$ cat config.mk
export PLATFORM = ihp-sg13g2
export DESIGN_NAME = uart_csr_ctrl_flat
export DESIGN_NICKNAME = d
export VERILOG_FILES = /design/src/rtl/uart_csr_pkg.sv /design/src/rtl/uart_csr_ctrl_if.sv /design/src/rtl/uart_csr_ctrl_fifo.sv /design/src/rtl/uart_csr_ctrl.sv /design/src/flat_wrapper.sv
export SDC_FILE = /design/constraint.sdc
export NUM_CORES = 1
export LEC_CHECK = 0
export BUFFER_PORTS_ARGS = -buffer_cell sg13g2_buf_4
export CORE_ASPECT_RATIO = 1.1
export CORE_UTILIZATION = 40
export DETAILED_ROUTE_END_ITERATION = 8
export GPL_ROUTABILITY_DRIVEN = 0
export GPL_TIMING_DRIVEN = 0
export SLEW_MARGIN = 20
export SYNTH_ARGS = -nofsm -noshare
export SYNTH_HDL_FRONTEND = slang
export SYNTH_SLANG_ARGS = --single-unit
$ cat constraint.sdc
create_clock -name clk_clk -period 1.8 [get_ports clk_clk]
set_clock_uncertainty 0.1 [all_clocks]
set_input_delay 0.36 -clock clk_clk [delete_from_list [all_inputs] [get_ports clk_clk]]
set_output_delay 0.36 -clock clk_clk [all_outputs]
set_load 0.005 [all_outputs]
$ cat src/rtl/uart_csr_pkg.sv
// Shared definitions for the UART CSR controller.
// Register map, status bit indices and FSM state type.
package uart_csr_pkg;

  localparam logic [2:0] UART_ADDR_RXDATA = 3'd0;
  localparam logic [2:0] UART_ADDR_TXDATA = 3'd1;
  localparam logic [2:0] UART_ADDR_STATUS = 3'd2;

  localparam int STAT_RRDY = 7;
  localparam int STAT_TRDY = 6;
  localparam int STAT_FE   = 1;
  localparam int STAT_PE   = 0;

  typedef enum logic [2:0] {
    IDLE,
    RD_STAT,
    WT_STAT,
    RD_RX,
    WT_RX,
    WR_TX
  } uart_ctrl_state_t;

endpackage

$ cat src/rtl/uart_csr_ctrl_if.sv
// Byte streams plus Avalon-MM CSR bus of the UART controller.
// master: the controller side; slave: the UART / stream user side.
interface uart_csr_ctrl_if;

  logic [7:0]  tx_data;
  logic        tx_valid;
  logic        tx_ready;
  logic [7:0]  rx_data;
  logic        rx_valid;
  logic        rx_err;
  logic [2:0]  uart_csr_address;
  logic        uart_csr_begintransfer;
  logic        uart_csr_chipselect;
  logic        uart_csr_read_n;
  logic        uart_csr_write_n;
  logic [15:0] uart_csr_writedata;
  logic [15:0] uart_csr_readdata;

  modport master (
    input  tx_data, tx_valid, uart_csr_readdata,
    output tx_ready, rx_data, rx_valid, rx_err,
    output uart_csr_address, uart_csr_begintransfer,
    output uart_csr_chipselect, uart_csr_read_n,
    output uart_csr_write_n, uart_csr_writedata
  );

  modport slave (
    output tx_data, tx_valid, uart_csr_readdata,
    input  tx_ready, rx_data, rx_valid, rx_err,
    input  uart_csr_address, uart_csr_begintransfer,
    input  uart_csr_chipselect, uart_csr_read_n,
    input  uart_csr_write_n, uart_csr_writedata
  );

endinterface

$ cat src/rtl/uart_csr_ctrl_fifo.sv
// csr_byte_fifo: 8-bit synchronous FIFO for queued TX bytes.
// Ports: push/push_data in, pop in, head/empty/full out.
module csr_byte_fifo #(
  parameter int DEPTH = 8
) (
  input  logic       clk_clk,
  input  logic       reset_reset,
  input  logic       push,
  input  logic [7:0] push_data,
  input  logic       pop,
  output logic [7:0] head,
  output logic       empty,
  output logic       full
);

  localparam int AW = $clog2(DEPTH);
  localparam logic [AW:0] ONE = {{AW{1'b0}}, 1'b1};

  logic [AW:0] wr_ptr;
  logic [AW:0] rd_ptr;
  logic [7:0]  mem [DEPTH];

  // Extra MSB on each pointer tells full from empty.
  assign empty = (wr_ptr == rd_ptr);
  assign full  = (wr_ptr[AW] != rd_ptr[AW]) &&
                 (wr_ptr[AW-1:0] == rd_ptr[AW-1:0]);
  assign head  = mem[rd_ptr[AW-1:0]];

  always_ff @(posedge clk_clk or posedge reset_reset) begin
    if (reset_reset) begin
      wr_ptr <= '0;
      rd_ptr <= '0;
    end else begin
      if (push && !full)
        wr_ptr <= wr_ptr + ONE;
      if (pop && !empty)
        rd_ptr <= rd_ptr + ONE;
    end
  end

  always_ff @(posedge clk_clk) begin
    if (push && !full)
      mem[wr_ptr[AW-1:0]] <= push_data;
  end

endmodule

$ cat src/rtl/uart_csr_ctrl.sv
// Avalon-MM master owning the UART CSR port: polls status,
// streams RX bytes out, drains the TX FIFO into txdata.
// Ports: clk_clk, reset_reset (async high), bus (master modport).
module uart_csr_ctrl
  import uart_csr_pkg::*;
#(
  parameter int DEPTH        = 8,
  parameter int READ_LATENCY = 1,
  parameter int POLL_CYCLES  = 16
) (
  input  logic        clk_clk,
  input  logic        reset_reset,
  uart_csr_ctrl_if.master bus
);

  localparam int PW = $clog2(POLL_CYCLES);
  localparam logic [PW-1:0] POLL_LAST = PW'(POLL_CYCLES - 1);
  localparam logic [PW-1:0] POLL_ONE  = PW'(1);
  localparam logic [1:0]    LAT_LAST  = 2'(READ_LATENCY - 1);

  uart_ctrl_state_t state;
  logic [PW-1:0]    poll_cnt;
  logic [1:0]       lat_cnt;
  logic             err_q;
  logic             rx_pend;

  logic [7:0]  rx_data_q;
  logic        rx_err_q;
  logic        rx_valid_q;
  logic [2:0]  addr_q;
  logic        bt_q;
  logic        cs_q;
  logic        rd_n_q;
  logic        wr_n_q;
  logic [15:0] wdata_q;

  logic [7:0]  head;
  logic        empty;
  logic        full;
  logic        push;
  logic        pop;
  logic [15:0] rdata;
  logic        unused_rd;

  assign rdata     = bus.uart_csr_readdata;
  assign unused_rd = ^rdata[15:8];
  assign push      = bus.tx_valid && !full;
  assign pop       = (state == WR_TX);

  csr_byte_fifo #(.DEPTH(DEPTH)) u_fifo (
    .clk_clk     (clk_clk),
    .reset_reset (reset_reset),
    .push        (push),
    .push_data   (bus.tx_data),
    .pop         (pop),
    .head        (head),
    .empty       (empty),
    .full        (full)
  );

  always_ff @(posedge clk_clk or posedge reset_reset) begin
    if (reset_reset) begin
      state      <= IDLE;
      poll_cnt   <= '0;
      lat_cnt    <= '0;
      err_q      <= 1'b0;
      rx_pend    <= 1'b0;
      rx_data_q  <= 8'h00;
      rx_err_q   <= 1'b0;
      rx_valid_q <= 1'b0;
      addr_q     <= 3'd0;
      bt_q       <= 1'b0;
      cs_q       <= 1'b0;
      rd_n_q     <= 1'b1;
      wr_n_q     <= 1'b1;
      wdata_q    <= 16'h0000;
    end else begin
      // Bus is idle unless a transition below issues a command.
      addr_q     <= 3'd0;
      bt_q       <= 1'b0;
      cs_q       <= 1'b0;
      rd_n_q     <= 1'b1;
      wr_n_q     <= 1'b1;
      wdata_q    <= 16'h0000;
      // rx_valid trails the data capture by one cycle.
      rx_pend    <= 1'b0;
      rx_valid_q <= rx_pend;
      unique case (state)
        IDLE: begin
          if (!empty || poll_cnt == POLL_LAST) begin
            poll_cnt <= '0;
            state    <= RD_STAT;
            addr_q   <= UART_ADDR_STATUS;
            bt_q     <= 1'b1;
            cs_q     <= 1'b1;
            rd_n_q   <= 1'b0;
          end else begin
            poll_cnt <= poll_cnt + POLL_ONE;
          end
        end
        RD_STAT: begin
          lat_cnt <= 2'd0;
          state   <= WT_STAT;
        end
        WT_STAT: begin
          if (lat_cnt == LAT_LAST) begin
            err_q <= rdata[STAT_PE] | rdata[STAT_FE];
            if (rdata[STAT_RRDY]) begin
              state  <= RD_RX;
              addr_q <= UART_ADDR_RXDATA;
              bt_q   <= 1'b1;
              cs_q   <= 1'b1;
              rd_n_q <= 1'b0;
            end else if (rdata[STAT_TRDY] && !empty) begin
              state   <= WR_TX;
              addr_q  <= UART_ADDR_TXDATA;
              bt_q    <= 1'b1;
              cs_q    <= 1'b1;
              wr_n_q  <= 1'b0;
              wdata_q <= {8'h00, head};
            end else begin
              state <= IDLE;
            end
          end else begin
            lat_cnt <= lat_cnt + 2'd1;
          end
        end
        RD_RX: begin
          lat_cnt <= 2'd0;
          state   <= WT_RX;
        end
        WT_RX: begin
          if (lat_cnt == LAT_LAST) begin
            rx_data_q <= rdata[7:0];
            rx_err_q  <= err_q;
            rx_pend   <= 1'b1;
            state     <= IDLE;
          end else begin
            lat_cnt <= lat_cnt + 2'd1;
          end
        end
        WR_TX: state <= IDLE;
        default: state <= IDLE;
      endcase
    end
  end

  assign bus.tx_ready               = !full;
  assign bus.rx_data                = rx_data_q;
  assign bus.rx_err                 = rx_err_q;
  assign bus.rx_valid               = rx_valid_q;
  assign bus.uart_csr_address       = addr_q;
  assign bus.uart_csr_begintransfer = bt_q;
  assign bus.uart_csr_chipselect    = cs_q;
  assign bus.uart_csr_read_n        = rd_n_q;
  assign bus.uart_csr_write_n       = wr_n_q;
  assign bus.uart_csr_writedata     = wdata_q;

endmodule

$ cat src/flat_wrapper.sv
// flat-port wrapper written by rule: the top's interface ports become plain ports
module uart_csr_ctrl_flat import uart_csr_pkg::*;
#(
  parameter int DEPTH        = 8,
  parameter int READ_LATENCY = 1,
  parameter int POLL_CYCLES  = 16
)
  (clk_clk, reset_reset, bus_tx_data, bus_tx_valid, bus_uart_csr_readdata, bus_tx_ready, bus_rx_data, bus_rx_valid, bus_rx_err, bus_uart_csr_address, bus_uart_csr_begintransfer, bus_uart_csr_chipselect, bus_uart_csr_read_n, bus_uart_csr_write_n, bus_uart_csr_writedata);
  uart_csr_ctrl_if bus_i ();
  input  logic clk_clk;
  input  logic reset_reset;
  input wire logic [$bits(bus_i.tx_data)-1:0] bus_tx_data;
  input wire logic [$bits(bus_i.tx_valid)-1:0] bus_tx_valid;
  input wire logic [$bits(bus_i.uart_csr_readdata)-1:0] bus_uart_csr_readdata;
  output wire logic [$bits(bus_i.tx_ready)-1:0] bus_tx_ready;
  output wire logic [$bits(bus_i.rx_data)-1:0] bus_rx_data;
  output wire logic [$bits(bus_i.rx_valid)-1:0] bus_rx_valid;
  output wire logic [$bits(bus_i.rx_err)-1:0] bus_rx_err;
  output wire logic [$bits(bus_i.uart_csr_address)-1:0] bus_uart_csr_address;
  output wire logic [$bits(bus_i.uart_csr_begintransfer)-1:0] bus_uart_csr_begintransfer;
  output wire logic [$bits(bus_i.uart_csr_chipselect)-1:0] bus_uart_csr_chipselect;
  output wire logic [$bits(bus_i.uart_csr_read_n)-1:0] bus_uart_csr_read_n;
  output wire logic [$bits(bus_i.uart_csr_write_n)-1:0] bus_uart_csr_write_n;
  output wire logic [$bits(bus_i.uart_csr_writedata)-1:0] bus_uart_csr_writedata;
  assign bus_i.tx_data = bus_tx_data;
  assign bus_i.tx_valid = bus_tx_valid;
  assign bus_i.uart_csr_readdata = bus_uart_csr_readdata;
  assign bus_tx_ready = bus_i.tx_ready;
  assign bus_rx_data = bus_i.rx_data;
  assign bus_rx_valid = bus_i.rx_valid;
  assign bus_rx_err = bus_i.rx_err;
  assign bus_uart_csr_address = bus_i.uart_csr_address;
  assign bus_uart_csr_begintransfer = bus_i.uart_csr_begintransfer;
  assign bus_uart_csr_chipselect = bus_i.uart_csr_chipselect;
  assign bus_uart_csr_read_n = bus_i.uart_csr_read_n;
  assign bus_uart_csr_write_n = bus_i.uart_csr_write_n;
  assign bus_uart_csr_writedata = bus_i.uart_csr_writedata;
  uart_csr_ctrl #(.DEPTH(DEPTH), .READ_LATENCY(READ_LATENCY), .POLL_CYCLES(POLL_CYCLES)) u_core (.clk_clk(clk_clk), .reset_reset(reset_reset), .bus(bus_i));
endmodule
# Yosys cells after proc, flatten, opt, wreduce, memory -nomap -nowiden
# Memories as Yosys holds them, arrays and structs flattened.
# Cells that the tools add are included.
[op_classes]
add_sub_neg = 4
eq_ne = 13
mux = 35
bitwise = 1
n_reduce_logical = 17
[ops]
columns = ["op", "count"]
rows = [
  ["two-way mux 16 bit", 3],
  ["two-way mux 3 bit", 7],
  ["two-way mux 1 bit", 16],
  ["one-hot mux 3 bit (5 select lines)", 1],
  ["adder 4 x 1 -> 4 bit, second input constant", 3],
  ["two-way mux 8 bit", 1],
  ["equality test 3 x 2 -> 1 bit, second input constant", 2],
  ["equality test 3 bit, second input constant", 2],
  ["!= test 2 x 1 -> 1 bit, second input constant", 3],
  ["one-hot mux 3 bit (2 select lines)", 1],
  ["AND reduction 2 bit", 3],
  ["logical AND 1 bit", 5],
  ["equality test 4 bit", 1],
  ["equality test 4 bit, second input constant", 1],
  ["two-way mux 2 bit", 2],
  ["two-way mux 4 bit", 1],
  ["one-hot mux 1 bit (2 select lines)", 2],
  ["one-hot mux 2 bit (2 select lines)", 1],
  ["OR reduction 2 bit", 2],
  ["equality test 3 x 1 -> 1 bit, second input constant", 1],
  ["equality test 3 bit", 1],
  ["zero test 3 bit", 1],
  ["AND reduction 3 bit", 1],
  ["adder 2 x 1 -> 2 bit, second input constant", 1],
  ["other kinds (7)", 8],
]
[word_totals]
ff_bits = 51
ram_bits = 64
in_bits = 27
output_inout_bits = 34
wordCells = 86
memories = 1
[mem_list]
columns = ["name", "depth", "width", "read_ports", "rd_ports_with_merged_regs", "wr", "line", "rtl"]
rows = [
  ["u_core.u_fifo.mem", 8, 8, 1, 0, 1, "uart_csr_ctrl_fifo.sv:21", "logic [7:0] mem [DEPTH];"],
]

# Longest topological paths before layout
# Gate-level depths: netlist of run 1.
[logic_depth]
ltp_word = 7
mapped_depth = 7
mapped_depth_nobuf = 4

# Cells and area by module
# A second synthesis of run 1 with hierarchy kept.
[hier_totals]
hier_cells = 363
area_unflattened_um2 = 8879.6
[modules_own_cells]
columns = ["mod", "n_inst", "cells_per_inst", "area_per_inst_um2", "seq_area_each_um2"]
rows = [
  ["csr_byte_fifo", 1, 223, 6139.9, 3527.2],
  ["uart_csr_ctrl", 1, 140, 2739.7, 1665.6],
]

# Worst setup path after synthesis of run 1
# OpenSTA, ideal clock, no wires.
[synth_timing]
path_kind = "input to register"
start = "input port bus_tx_valid"
end = "memory u_core.u_fifo.mem[7][0]"
setup_time_ns = 0.122
t_arrival_ns = 1.009
path_slack_ns = 0.570
stages = 5
n_path_buf = 2
cell_sequence = "and2_1 buf_1 and4_1 buf_2 mux2_1"
[synth_between]
elab_chain_cells = 4
[synth_lines]
columns = ["item", "line", "rtl"]
rows = [
  ["start: declaration", "flat_wrapper.sv:13", "input wire logic [$bits(bus_i.tx_valid)-1:0] bus_tx_valid;"],
  ["logical AND 1 bit", "uart_csr_ctrl.sv:47", "assign push = bus.tx_valid && !full;"],
  ["logical AND 1 bit", "uart_csr_ctrl_fifo.sv:42", "if (push && !full)"],
  ["two-way mux 1 bit", "uart_csr_ctrl_fifo.sv:42", ""],
  ["two-way mux 1 bit (not written as such)", "uart_csr_ctrl_fifo.sv:43", "mem[wr_ptr[AW-1:0]] <= push_data;"],
  ["end: declaration", "uart_csr_ctrl_fifo.sv:21", ""],
]
# No other way between the ends.

# Worst setup path after layout of run 1
[layout_timing]
start = "register u_core.u_fifo.rd_ptr[1]"
end = "output port bus_tx_ready"
[layout_between]
elab_chain_cells = 3
[layout_lines]
columns = ["item", "line", "rtl"]
rows = [
  ["start: declaration", "uart_csr_ctrl_fifo.sv:20", "logic [AW:0] rd_ptr;"],
  ["start signal: assignment", "uart_csr_ctrl_fifo.sv:37", "rd_ptr <= rd_ptr + ONE;"],
  ["equality test 3 bit", "uart_csr_ctrl_fifo.sv:26", "(wr_ptr[AW-1:0] == rd_ptr[AW-1:0]);"],
  ["logical AND 1 bit", "uart_csr_ctrl_fifo.sv:25", "assign full = (wr_ptr[AW] != rd_ptr[AW]) &&"],
  ["zero test 1 bit", "uart_csr_ctrl.sv:148", "assign bus.tx_ready = !full;"],
  ["end: declaration", "flat_wrapper.sv:15", "output wire logic [$bits(bus_i.tx_ready)-1:0] bus_tx_ready;"],
]
# No other way between the ends.

==> results of run 1 <==
[logic make-up (layout without fill, tap and decap cells)]
kind of cell              Yosys count  count (layout)  synth area share
xor gates and xnor gates           13              13            0.0216
AOI/OAI and AO/OA                  29              29            0.0334
and+or+nand+nor                    70              70            0.0739
other                               2              73           0.00166
buffers and inverters              44             135            0.0496
muxes                              91              91             0.225
DFF                               106             106             0.594
[through the flow]
| step | hold WS [ns] | setup TNS, ns | total power [uW] | util | cell area [sq um] |
|---|---|---|---|---|---|
| 4_1_cts | 0.0970 | 0 | 9600 | 0.510 | 10900 |
| 5_1_grt | 0.0988 | 0 | 9970 | 0.511 | 10900 |
| 3_3_place_gp | 0.0847 | 0 | 7360 | 0.465 | 9880 |
| 6_report | 0.0970 | 0 | 9540 | 0.511 | 10900 |
| 3_5_place_dp | 0.0907 | -1.59 | 7520 | 0.472 | 10000 |
| 2_1_floorplan | 0.0836 | 0 | 6740 | - | 9250 |
[layout by cell type (no fill, tap or decap), drive strengths merged, types with 4 or more instances in the layout]
master  synthesis  final
nand4           9      9
mux4           16     16
a21oi          13     13
tiehi           1     64
nand2           5      5
nand3          10     10
buf            34    119
dfrbpq        106    106
mux2           75     75
o21ai           9      9
nor2b          13     13
and2            4      4
nor2           14     14
tielo           1      9
xnor2          11     11
inv            10     16
[where the power goes]
group	switching [uW]	internal, uW
clock	665	1340
combinational	993	1600
sequential	353	4590
[layout make-up]
cell class	count	share of cell area
Buffer	34	0.0349
Multi-Input combinational cell	203	0.285
Clock inverter	6	0.00300
Clock buffer	17	0.0689
Timing Repair Buffer	68	0.0772
Tie cell	73	0.0487
Sequential cell	106	0.477
Inverter	10	0.00501
[sequential cells by signal, summed over array words and instances, names as in the netlist, 2 cells and up]
register and count:
u_core.bus.rx_data 8, u_core.bus.uart_csr_address 2, u_core.bus.uart_csr_writedata 8, u_core.lat_cnt 2, u_core.poll_cnt 4, u_core.state 3
u_core.u_fifo.mem 64, u_core.u_fifo.rd_ptr 4, u_core.u_fifo.wr_ptr 4
[worst min path at each step]
stage	end	depth (start not counted)	startpoint	slack, ns
after floorplan	u_core.bus.rx_valid	0	u_core.rx_pend	0.08
after global placement	u_core.bus.rx_valid	0	u_core.rx_pend	0.08
after detailed placement	u_core.bus.rx_valid	0	u_core.rx_pend	0.09
after CTS	u_core.bus.rx_valid	0	u_core.rx_pend	0.1
after global routing	u_core.bus.rx_valid	0	u_core.rx_pend	0.1
final	u_core.bus.rx_valid	0	u_core.rx_pend	0.1
[layer usage]
layer   up-vias  GRT usage  routed length [microns]
Metal2     1331      0.159                     7960
Metal4        0   0.000807                      408
Metal5        -          0                        0
Metal3       49     0.0953                     6470
Metal1     1608          -                        -
[repair_timing]
item / 4_1_cts / 5_1_grt
endpoints found under the setup margin: 49 / 10
pin swaps: 2 / 2
setup buffers: 2 / 2
gates resized for setup: 7 / 2
==> summary.txt, run 1 <==
Worst setup path
  • Critical path type: register to output pin
  • CP delay by family, top: buffers and inverters
  • Crit path launch type: register
  • Worst R2R Setup Slack: 0.13 ns
  • Terminus of the critical flop-to-flop path: u_core.u_fifo.mem[7][1]
  • WP buf/inv: 5
  • Most used cell, CP: buf_4
  • R2R depth: 10
  • Arrival @ worst endpoint: 1.24 ns
  • Slowest cell on crit path: dfrbpq_1
  • Worst Path Required: 1.34 ns
  • Slowest cell delay on critical path: 0.19 ns
  • Crit path max fanout: 8
  • Critical path capture point type: output pin
  • Worst Setup SP: u_core.u_fifo.rd_ptr[1]
  • Critical Path End: bus_tx_ready
  • Critical path, cell by cell: buf_8 > buf_4 > xnor2_1 > nand4_1 > buf_4 > buf_4 > buf_4
  • Launch point of the worst reg-to-reg path: u_core.u_fifo.rd_ptr[2]
  • CP Depth: 7

GRT
  • First-pass GRT wire length: 22900 microns
  • Gr usage total: 0.0621
  • Vias in the first global route: 3270
  • Initial antenna violation count: 0
  • Pin count of the biggest net entering global routing: 17
  • Grt ovf: 0

Floorplan
  • Width of the die: 176 microns
  • Initial Utilization: 0.411
  • Die area: 33400 sq um
  • Core Area: 21300 sq um
  • Die Y: 190 microns
  • Row cnt: 40
  • Tapcell count: 0
  • I/O Pins: 61

Drt
  • Routed wire length: 14800 microns
  • Drt pass-1 iters: 4
  • Drt via density: 5.78
  • Drt first-iter violations: 114
  • Wire length per cell: 28.7 microns
  • # DRC: 0
  • Total vias in the final route: 2988
  • Routed Antenna Nets: 0

Timing
  • Crit share post-route: 0.945
  • Max Slew Vio Count: 0
  • Final Hold Fails: 0
  • Fmax: 588 MHz
  • RSZ-0062 raised after global routing: no
  • Max-fanout violation count: 1
  • Worst setup margin: 0.0985 ns
  • Min Tclk post-route: 1.70 ns
  • Final setup viols: 0
  • Max-slew headroom: 0.831
  • Least-Margin Pin Slew: 0.423 ns

Outcome
  • Outcome: finished, violations left
  • Failing checks: fanout limit

Synth
  • Yosys reg bits: 106
  • Synth Instances: 355
  • Count leader, synth: dfrbpq_1
  • Mapped cell area: 8740 sq um
  • Commonest register cell after synthesis: dfrbpq_1
  • Distinct cells, synth: 30
  • Sequential cell area fraction in the yosys report: 0.594
  • Area contributors post-synth: dfrbpq_1, mux2_1, mux4_1
  • Synth top area share: 0.594
  • Area leader, netlist: dfrbpq_1
  • Post-synth top cells: dfrbpq_1, mux2_1, buf_1
  • Synth warn: 1
  • Syn_area_per_cell: 24.6 sq um

Layout
  • Multi-input gate area: 3100 sq um
  • # fillers: 1137
  • Fin cells: 517
  • Fraction of layout instances using a drive strength above 1: 0.155
  • Sequential Area: 5190 sq um
  • Synth-to-layout area growth: 24.5%
  • Final nets: 540
  • Number of diodes: 0

Placement
  • Place WS: -0.153 ns
  • Dpl hpwl: 11000 microns
  • PortBufs: 43
  • Cells after DPL: 490

Clock tree
  • H-Tree Depth: 4
  • Worst-path clk slew: 0.03 ns
  • TritonCTS Buffers: 17
  • Clk buf depth: 2
  • Clock Tree Root: buf_8
  • Worst skew pair latency: 0.30 ns
  • Clock sinks: 106
  • Hold_buf cts: 0
  • TritonCTS clock tree: done

Power
  • Worst VDD drop: 9.23 mV
  • Pwr dens: 877 nW/um^2
  • Leak: 0.731 uW

Min path
  • Hold Crit Class: register to register

Flow run
  • Max-cap violations: 0
Note: power is estimated with default switching activity, not from simulation.
==> inputs of run 2 (changes only) <==
--- a/config.mk
+++ b/config.mk
@@ -5,13 +5,14 @@
 export SDC_FILE = /design/constraint.sdc
 export NUM_CORES = 1
 export LEC_CHECK = 0
+export ABC_AREA = 1
 export BUFFER_PORTS_ARGS = -buffer_cell sg13g2_buf_4
 export CORE_ASPECT_RATIO = 1.1
 export CORE_UTILIZATION = 40
 export DETAILED_ROUTE_END_ITERATION = 8
 export GPL_ROUTABILITY_DRIVEN = 0
 export GPL_TIMING_DRIVEN = 0
-export SLEW_MARGIN = 20
+export PLACE_DENSITY = 0.7
 export SYNTH_ARGS = -nofsm -noshare
 export SYNTH_HDL_FRONTEND = slang
 export SYNTH_SLANG_ARGS = --single-unit
==> run 2 against run 1 <==
  * The flow still finishes with violations (fanout limit)
  * Sequential power is 3% lower
  * Final cell count grew 32%
  * Global-route usage is 0.58 points higher
  * Critical endpoint is now u_core.bus.uart_csr_writedata[2]
  * Highest routed layer unchanged
==> summary.txt, run 2 <==
Timing
  • Final Hold Fails: 0 (unchanged)
  • Final setup viols: 0 (unchanged)
  • Max-slew headroom: 0.849 (+0.0179)
  • Least-Margin Pin Slew: 0.378 ns (-0.0450 ns)
  • Fmax: 624 MHz (+6.1%)
  • Max-fanout violation count: 1 (unchanged)
  • RSZ-0062 raised after global routing: no
  • Max Slew Vio Count: 0 (unchanged)
  • Min Tclk post-route: 1.60 ns (-0.0982 ns)
  • Fin Setup TNS: 0 ns (unchanged)
  • Crit share post-route: 0.891 (-0.0546)

Drt
  • Drt pass-1 iters: 4 (unchanged)
  • Wire length per cell: 24.3 microns (-15%)
  • Routed wire length: 16600 microns (+12%)
  • Routed Antenna Nets: 0 (unchanged)
  • # DRC: 0 (unchanged)
  • Drt via density: 5.66 (-2.1%)
  • Total vias in the final route: 3864 (+29%)
  • Drt first-iter violations: 184 (+61%)

Worst setup path
  • Slowest cell delay on critical path: 0.20 ns (about the same)
  • CP delay by family, top: buffers and inverters
  • Crit path launch type: register
  • R2R depth: 9 (-1)
  • Slowest cell on crit path: nor2_2
  • Critical path capture point type: register
  • Worst R2R Setup Slack: 0.20 ns (+0.07 ns)
  • Launch point of the worst reg-to-reg path: u_core.u_fifo.rd_ptr[1]
  • Arrival @ worst endpoint: 1.68 ns (+0.44 ns)
  • WP buf/inv: 5 (unchanged)
  • Critical path type: register to register
  • Worst Path Required: 1.88 ns (+0.54 ns)
  • Most used cell, CP: buf_1
  • Crit path max fanout: 8 (unchanged)
  • Terminus of the critical flop-to-flop path: u_core.bus.uart_csr_writedata[2]
  • Critical path, cell by cell: buf_8 > inv_1 > buf_1 > nor2_2 > buf_1 > buf_1 > a21oi_1 > nand3_1 > and3_1

Floorplan
  • I/O Pins: 61 (unchanged)
  • Row cnt: 41 (+2.5%)
  • Width of the die: 177 microns (+0.85%)
  • Die Y: 192 microns (+0.87%)
  • Initial Utilization: 0.405 (-0.00560)
  • Core Area: 22000 sq um (+3.5%)
  • Die area: 34000 sq um (+1.7%)
  • Tapcell count: 0 (unchanged)

Synth
  • Commonest register cell after synthesis: dfrbpq_1
  • Area contributors post-synth: dfrbpq_1, nand2_1, o21ai_1
  • Post-synth top cells: dfrbpq_1, nand2_1, o21ai_1
  • Sequential cell area fraction in the yosys report: 0.582 (-0.0124)
  • Synth Instances: 520 (+46%)
  • Synth top area share: 0.582 (-0.0124)
  • Mapped cell area: 8930 sq um (+2.1%)
  • Syn_area_per_cell: 17.2 sq um (-30%)
  • Distinct cells, synth: 28 (-6.7%)
  • Synth warn: 1 (unchanged)
  • Yosys reg bits: 106 (unchanged)
  • Count leader, synth: dfrbpq_1
  • Area leader, netlist: dfrbpq_1

Outcome
  • Outcome: finished, violations left
  • Failing checks: fanout limit

Layout
  • Fin cells: 683 (+32%)
  • # fillers: 1267 (+11%)
  • Sequential Area: 5190 sq um (unchanged)
  • Multi-input gate area: 3080 sq um (-0.41%)
  • Max FFs per register: 64 (unchanged)
  • Number of diodes: 0 (unchanged)
  • Fraction of layout instances using a drive strength above 1: 0.132 (-0.0230)
  • Final nets: 706 (+31%)
  • Synth-to-layout area growth: 23.6%
  • Commonest cells after routing, fill and taps aside: dfrbpq_1, nand2_1, o21ai_1
  • Final core utilization: 0.501 (-0.0103)
  • Commonest non-fill, non-tap cell in the layout: dfrbpq_1

GRT
  • Initial antenna violation count: 0 (unchanged)
  • Global-route Metal4 utilization: 0.00490 (+0.00409)
  • Gr usage total: 0.0679 (+0.00580)
  • Grt peak-use layer: Metal2
  • Metal2 Usage GRT: 0.179 (+0.0198)
  • First-pass GRT wire length: 25600 microns (+12%)
  • Metal3 global-route usage: 0.0971 (+0.00180)
  • Pin count of the biggest net entering global routing: 17 (unchanged)
  • Vias in the first global route: 3913 (+20%)
  • Grt ovf: 0 (unchanged)

Power
  • Pwr dens: 822 nW/um^2 (-6.3%)
  • Sequential Power Share: 0.527 (+0.009)
  • Clk pwr share: 0.221 (+0.011)
  • Pwr Total: 9070 uW (-5.0%)
  • NetSw: 2230 uW (+11%)
  • Sw frac: 0.246 (+0.0355)
  • Worst VDD drop: 14.6 mV (+59%)
  • Internal: 6840 uW (-9.2%)
  • Logic pwr share: 0.252 (-0.020)
  • Leak: 0.753 uW (+3.0%)

Flow run
  • Max-cap violations: 0 (unchanged)

Clock tree
  • TritonCTS clock tree: done
  • Worst-path clk slew: 0.03 ns (about the same)
  • Worst skew pair latency: 0.30 ns (about the same)
  • Post CTS Setup Buffer Count: 0 (-2)
  • Clock Tree Root: buf_8
  • PostCTS Resize Cnt: 0 (-7)
  • H-Tree Depth: 4 (unchanged)
  • Clock sinks: 106 (unchanged)
  • Clk buf depth: 2 (unchanged)
  • TritonCTS Buffers: 17 (unchanged)
  • Hold_buf cts: 0 (unchanged)

Placement
  • PortBufs: 43 (unchanged)
  • Cells after DPL: 660 (+35%)
  • Dpl hpwl: 13100 microns (+19%)

Min path
  • Hold Crit Class: register to register
  • Hold path cells: 0 (unchanged)
  • Min-delay src: u_core.rx_pend
  • Hold endpoint: u_core.bus.rx_valid
-- run 2: cell count changes in the layout (fill, tap and decap cells not counted), moves of 5 or more --
cell / delta
inv_1: +30
o21ai_1: +62
nand2b_1: +27
a22oi_1: +6
mux4_1: -16
buf_1: +7
nand2_1: +99
mux2_1: -69
nand2_2: +8
nand3_1: +21
and3_1: +5
nor2b_1: -9
-- run 2: power by group through the flow --
stage	combinational [uW]	sequential, uW	clock, uW
2_1_floorplan	1520	4720	0
3_5_place_dp	2280	4810	0
4_1_cts	2290	4780	2040
6_report	2280	4780	2000
5_1_grt	2560	4840	2120
3_3_place_gp	2160	4790	0
-- run 2: layout make-up --
cell class,count,area share
Sequential cell,106,0.471
Multi-Input combinational cell,337,0.280
Timing Repair Buffer,69,0.0737
Clock buffer,17,0.0679
Tie cell,73,0.0480
Buffer,35,0.0377
Inverter,40,0.0197
Clock inverter,6,0.00296
-- run 2: logic make-up after synthesis --
| kind of cell | synth area share |
|---|---|
| simple gates | 0.213 |
| flops | 0.582 |
| compound gates | 0.101 |
| buf+inv | 0.0710 |
| xor+xnor | 0.0195 |
| mux | 0.0122 |
| other cells | 0.00163 |
-- run 2: through the flow --
step / hold slack, ns / worst slack, ns / area (sq um)
floorplan: 0.0836 / 0.400 / 9440
global placement: 0.0837 / 0.0834 / 10100
detailed placement: 0.0853 / 0.188 / 10300
CTS: 0.0931 / 0.197 / 11000
global route: 0.0999 / 0.0702 / 11000
finish: 0.0936 / 0.197 / 11000
-- run 2: worst max-delay path by stage --
stage	start	end	slack, ns	cells after the start
6_report	u_core.u_fifo.rd_ptr[1]	u_core.bus.uart_csr_writedata[2]	0.20	9
5_1_grt	u_core.u_fifo.rd_ptr[0]	u_core.bus.uart_csr_writedata[1]	0.07	9
3_5_place_dp	u_core.u_fifo.rd_ptr[1]	u_core.bus.uart_csr_writedata[2]	0.19	9
2_1_floorplan	reset_reset	u_core.bus.rx_data[0]	0.40	1
4_1_cts	u_core.u_fifo.rd_ptr[1]	u_core.bus.uart_csr_writedata[2]	0.20	9
3_3_place_gp	reset_reset	u_core.poll_cnt[0]	0.08	2
-- run 2: per-layer routing --
metal / routed length [microns] / part of all wire
Metal5: 0 / 0
Metal4: 1090 / 0.066
Metal3: 6750 / 0.41
Metal2: 8760 / 0.53
==> inputs of run 3 (changes only) <==
--- a/config.mk
+++ b/config.mk
@@ -12,7 +12,7 @@
 export DETAILED_ROUTE_END_ITERATION = 8
 export GPL_ROUTABILITY_DRIVEN = 0
 export GPL_TIMING_DRIVEN = 0
-export PLACE_DENSITY = 0.7
+export PLACE_DENSITY_LB_ADDON = 0.1
 export SYNTH_ARGS = -nofsm -noshare
 export SYNTH_HDL_FRONTEND = slang
 export SYNTH_SLANG_ARGS = --single-unit
==> run 3 against run 2 <==
  * The flow still finishes with violations (fanout limit)
  * Wire length is 4.6% higher
  * Hold slack worse by 0.0013 ns
  * Combinational power hardly changed
  * Final cell count is 0.15% higher
  * Total power is 0.18% higher
  * Via count is 1.7% lower
  * Critical path type unchanged
  * Critical endpoint is now u_core.bus.uart_csr_writedata[1]
==> summary.txt, run 3 (synthesis gave the netlist of run 2 again) <==
Drt
  • Drt first-iter violations: 127 (-31%)
  • Routed Antenna Nets: 0 (unchanged)
  • Routed wire length: 17400 microns (+4.6%)
  • Drt pass-1 iters: 4 (unchanged)
  • Total vias in the final route: 3800 (-1.7%)
  • # DRC: 0 (unchanged)
  • Drt via density: 5.56 (-1.8%)
  • Wire length per cell: 25.4 microns (+4.4%)

Timing
  • Fmax: 622 MHz (-0.29%)
  • Final setup viols: 0 (unchanged)
  • RSZ-0062 raised after global routing: no
  • Max Slew Vio Count: 0 (unchanged)
  • Max-fanout violation count: 1 (unchanged)
  • Final Hold Fails: 0 (unchanged)
  • Crit share post-route: 0.893 (+0.00255)
  • Least-Margin Pin Slew: 0.401 ns (+0.0227 ns)
  • Max-slew headroom: 0.840 (-0.00905)
  • Fin Setup TNS: 0 ns (unchanged)
  • Min Tclk post-route: 1.61 ns (+0.00458 ns)

Floorplan
  • I/O Pins: 61 (unchanged)
  • Row cnt: 41 (unchanged)
  • Die area: 34000 sq um (unchanged)
  • Core Area: 22000 sq um (unchanged)
  • Tapcell count: 0 (unchanged)
  • Width of the die: 177 microns (unchanged)
  • Die Y: 192 microns (unchanged)
  • Initial Utilization: 0.405 (unchanged)

Clock tree
  • Clock Tree Root: buf_8
  • Clk buf depth: 2 (unchanged)
  • TritonCTS clock tree: done
  • Worst skew pair latency: 0.30 ns (about the same)
  • Clock sinks: 106 (unchanged)
  • PostCTS Resize Cnt: 0 (unchanged)
  • Worst-path clk slew: 0.03 ns (about the same)
  • TritonCTS Buffers: 17 (unchanged)
  • H-Tree Depth: 4 (unchanged)
  • Post CTS Setup Buffer Count: 0 (unchanged)
  • Hold_buf cts: 0 (unchanged)

Worst setup path
  • Arrival @ worst endpoint: 1.69 ns (about the same)
  • Launch point of the worst reg-to-reg path: u_core.u_fifo.rd_ptr[1]
  • Crit path launch type: register
  • Most used cell, CP: buf_1
  • Slowest cell delay on critical path: 0.22 ns (+0.02 ns)
  • WP buf/inv: 5 (unchanged)
  • Worst Path Required: 1.88 ns (about the same)
  • Critical path type: register to register
  • Slowest cell on crit path: nor2_2
  • R2R depth: 9 (unchanged)
  • Crit path max fanout: 8 (unchanged)
  • Critical path, cell by cell: buf_8 > inv_1 > buf_1 > nor2_2 > buf_1 > buf_1 > a21oi_1 > nand3_1 > and3_1
  • Critical path capture point type: register
  • Terminus of the critical flop-to-flop path: u_core.bus.uart_csr_writedata[1]
  • CP delay by family, top: buffers and inverters
  • Worst R2R Setup Slack: 0.19 ns (about the same)

Layout
  • # fillers: 1285 (+1.4%)
  • Commonest cells after routing, fill and taps aside: dfrbpq_1, nand2_1, o21ai_1
  • Number of diodes: 0 (unchanged)
  • Final nets: 707 (+0.14%)
  • Synth-to-layout area growth: 23.7% (about the same)
  • Commonest non-fill, non-tap cell in the layout: dfrbpq_1
  • Max FFs per register: 64 (unchanged)
  • Final Cell Area: 11000 sq um (about the same)
  • Multi-input gate area: 3080 sq um (unchanged)
  • Final core utilization: 0.501 (about the same)
  • Fin cells: 684 (+0.15%)
  • Fraction of layout instances using a drive strength above 1: 0.132 (-0.000193)
  • Sequential Area: 5190 sq um (unchanged)

GRT
  • First-pass GRT wire length: 26700 microns (+4.3%)
  • Metal2 Usage GRT: 0.186 (+0.00742)
  • Global-route Metal4 utilization: 0.00146 (-0.00344)
  • Vias in the first global route: 3951 (+0.97%)
  • Initial antenna violation count: 0 (unchanged)
  • Pin count of the biggest net entering global routing: 17 (unchanged)
  • Grt ovf: 0 (unchanged)
  • Gr usage total: 0.0722 (+0.00431)
  • Grt peak-use layer: Metal2
  • Metal3 global-route usage: 0.109 (+0.0121)

Power
  • Worst VDD drop: 48.7 mV (+230%)
  • Leak: 0.750 uW (-0.41%)
  • Pwr dens: 823 nW/um^2 (+0.12%)

Placement
  • Dpl hpwl: 13400 microns (+2.5%)
  • Placed cell area: 10300 sq um (about the same)
  • PortBufs: 43 (unchanged)
  • Cells after DPL: 661 (+0.15%)

Flow run
  • Max-cap violations: 0 (unchanged)

Min path
  • Hold Crit Class: register to register
  • Hold path cells: 0 (unchanged)
  • Hold endpoint: u_core.bus.rx_valid
  • Min-delay src: u_core.rx_pend

Outcome
  • Failing checks: fanout limit
  • Outcome: finished, violations left
==> run 3: cell count changes in the layout (fill, tap and decap cells not counted) <==
| cell | before | now |
|---|---|---|
| buf_1 | 46 | 47 |
==> run 3: worst register-to-register path: cells and delay by family, from the launching register on <==
family	cells	stage delay (ns)
buf+inv	5	0.65
simple gates	3	0.45
flops	1	0.19
compound gates	1	0.11
==> run 3: cell type report <==
cell class,count,share of cell area
Timing Repair Buffer,70,0.0743
Multi-Input combinational cell,337,0.279
Tie cell,73,0.0480
Sequential cell,106,0.470
Inverter,40,0.0197
Buffer,35,0.0376
Clock buffer,17,0.0679
Clock inverter,6,0.00296
==> run 3: how the worst max path moves through the flow <==
stage                                       start                          endpoint  slack [ns]  cells after the start
final                     u_core.u_fifo.rd_ptr[1]  u_core.bus.uart_csr_writedata[1]        0.19                      9
after floorplan                       reset_reset             u_core.bus.rx_data[0]        0.40                      1
after global routing      u_core.u_fifo.wr_ptr[1]           u_core.u_fifo.mem[1][1]        0.05                     10
after detailed placement  u_core.u_fifo.rd_ptr[1]  u_core.bus.uart_csr_writedata[2]        0.17                      9
after CTS                 u_core.u_fifo.wr_ptr[1]           u_core.u_fifo.mem[1][4]        0.17                     10
after global placement                reset_reset                u_core.poll_cnt[2]        0.03                      2
==> run 3: power breakdown <==
part	total (uW)	switching (uW)	internal, uW
combinational	2290	1270	1020
clock	2020	682	1340
sequential	4780	295	4480
==> run 3: layer usage <==
metal   part of all wire  routed length [microns]
Metal2              0.53                     9240
Metal4             0.043                      746
Metal3              0.42                     7380
Metal5                 0                        0
==> run 3: per-stage QoR <==
stage | power (uW) | hold WS (ns) | setup slack, ns
6_report | 9090 | 0.0923 | 0.192
2_1_floorplan | 6250 | 0.0836 | 0.400
3_5_place_dp | 7110 | 0.0855 | 0.169
4_1_cts | 9170 | 0.0932 | 0.167
5_1_grt | 9590 | 0.0974 | 0.0535
3_3_place_gp | 7000 | 0.0856 | 0.0282
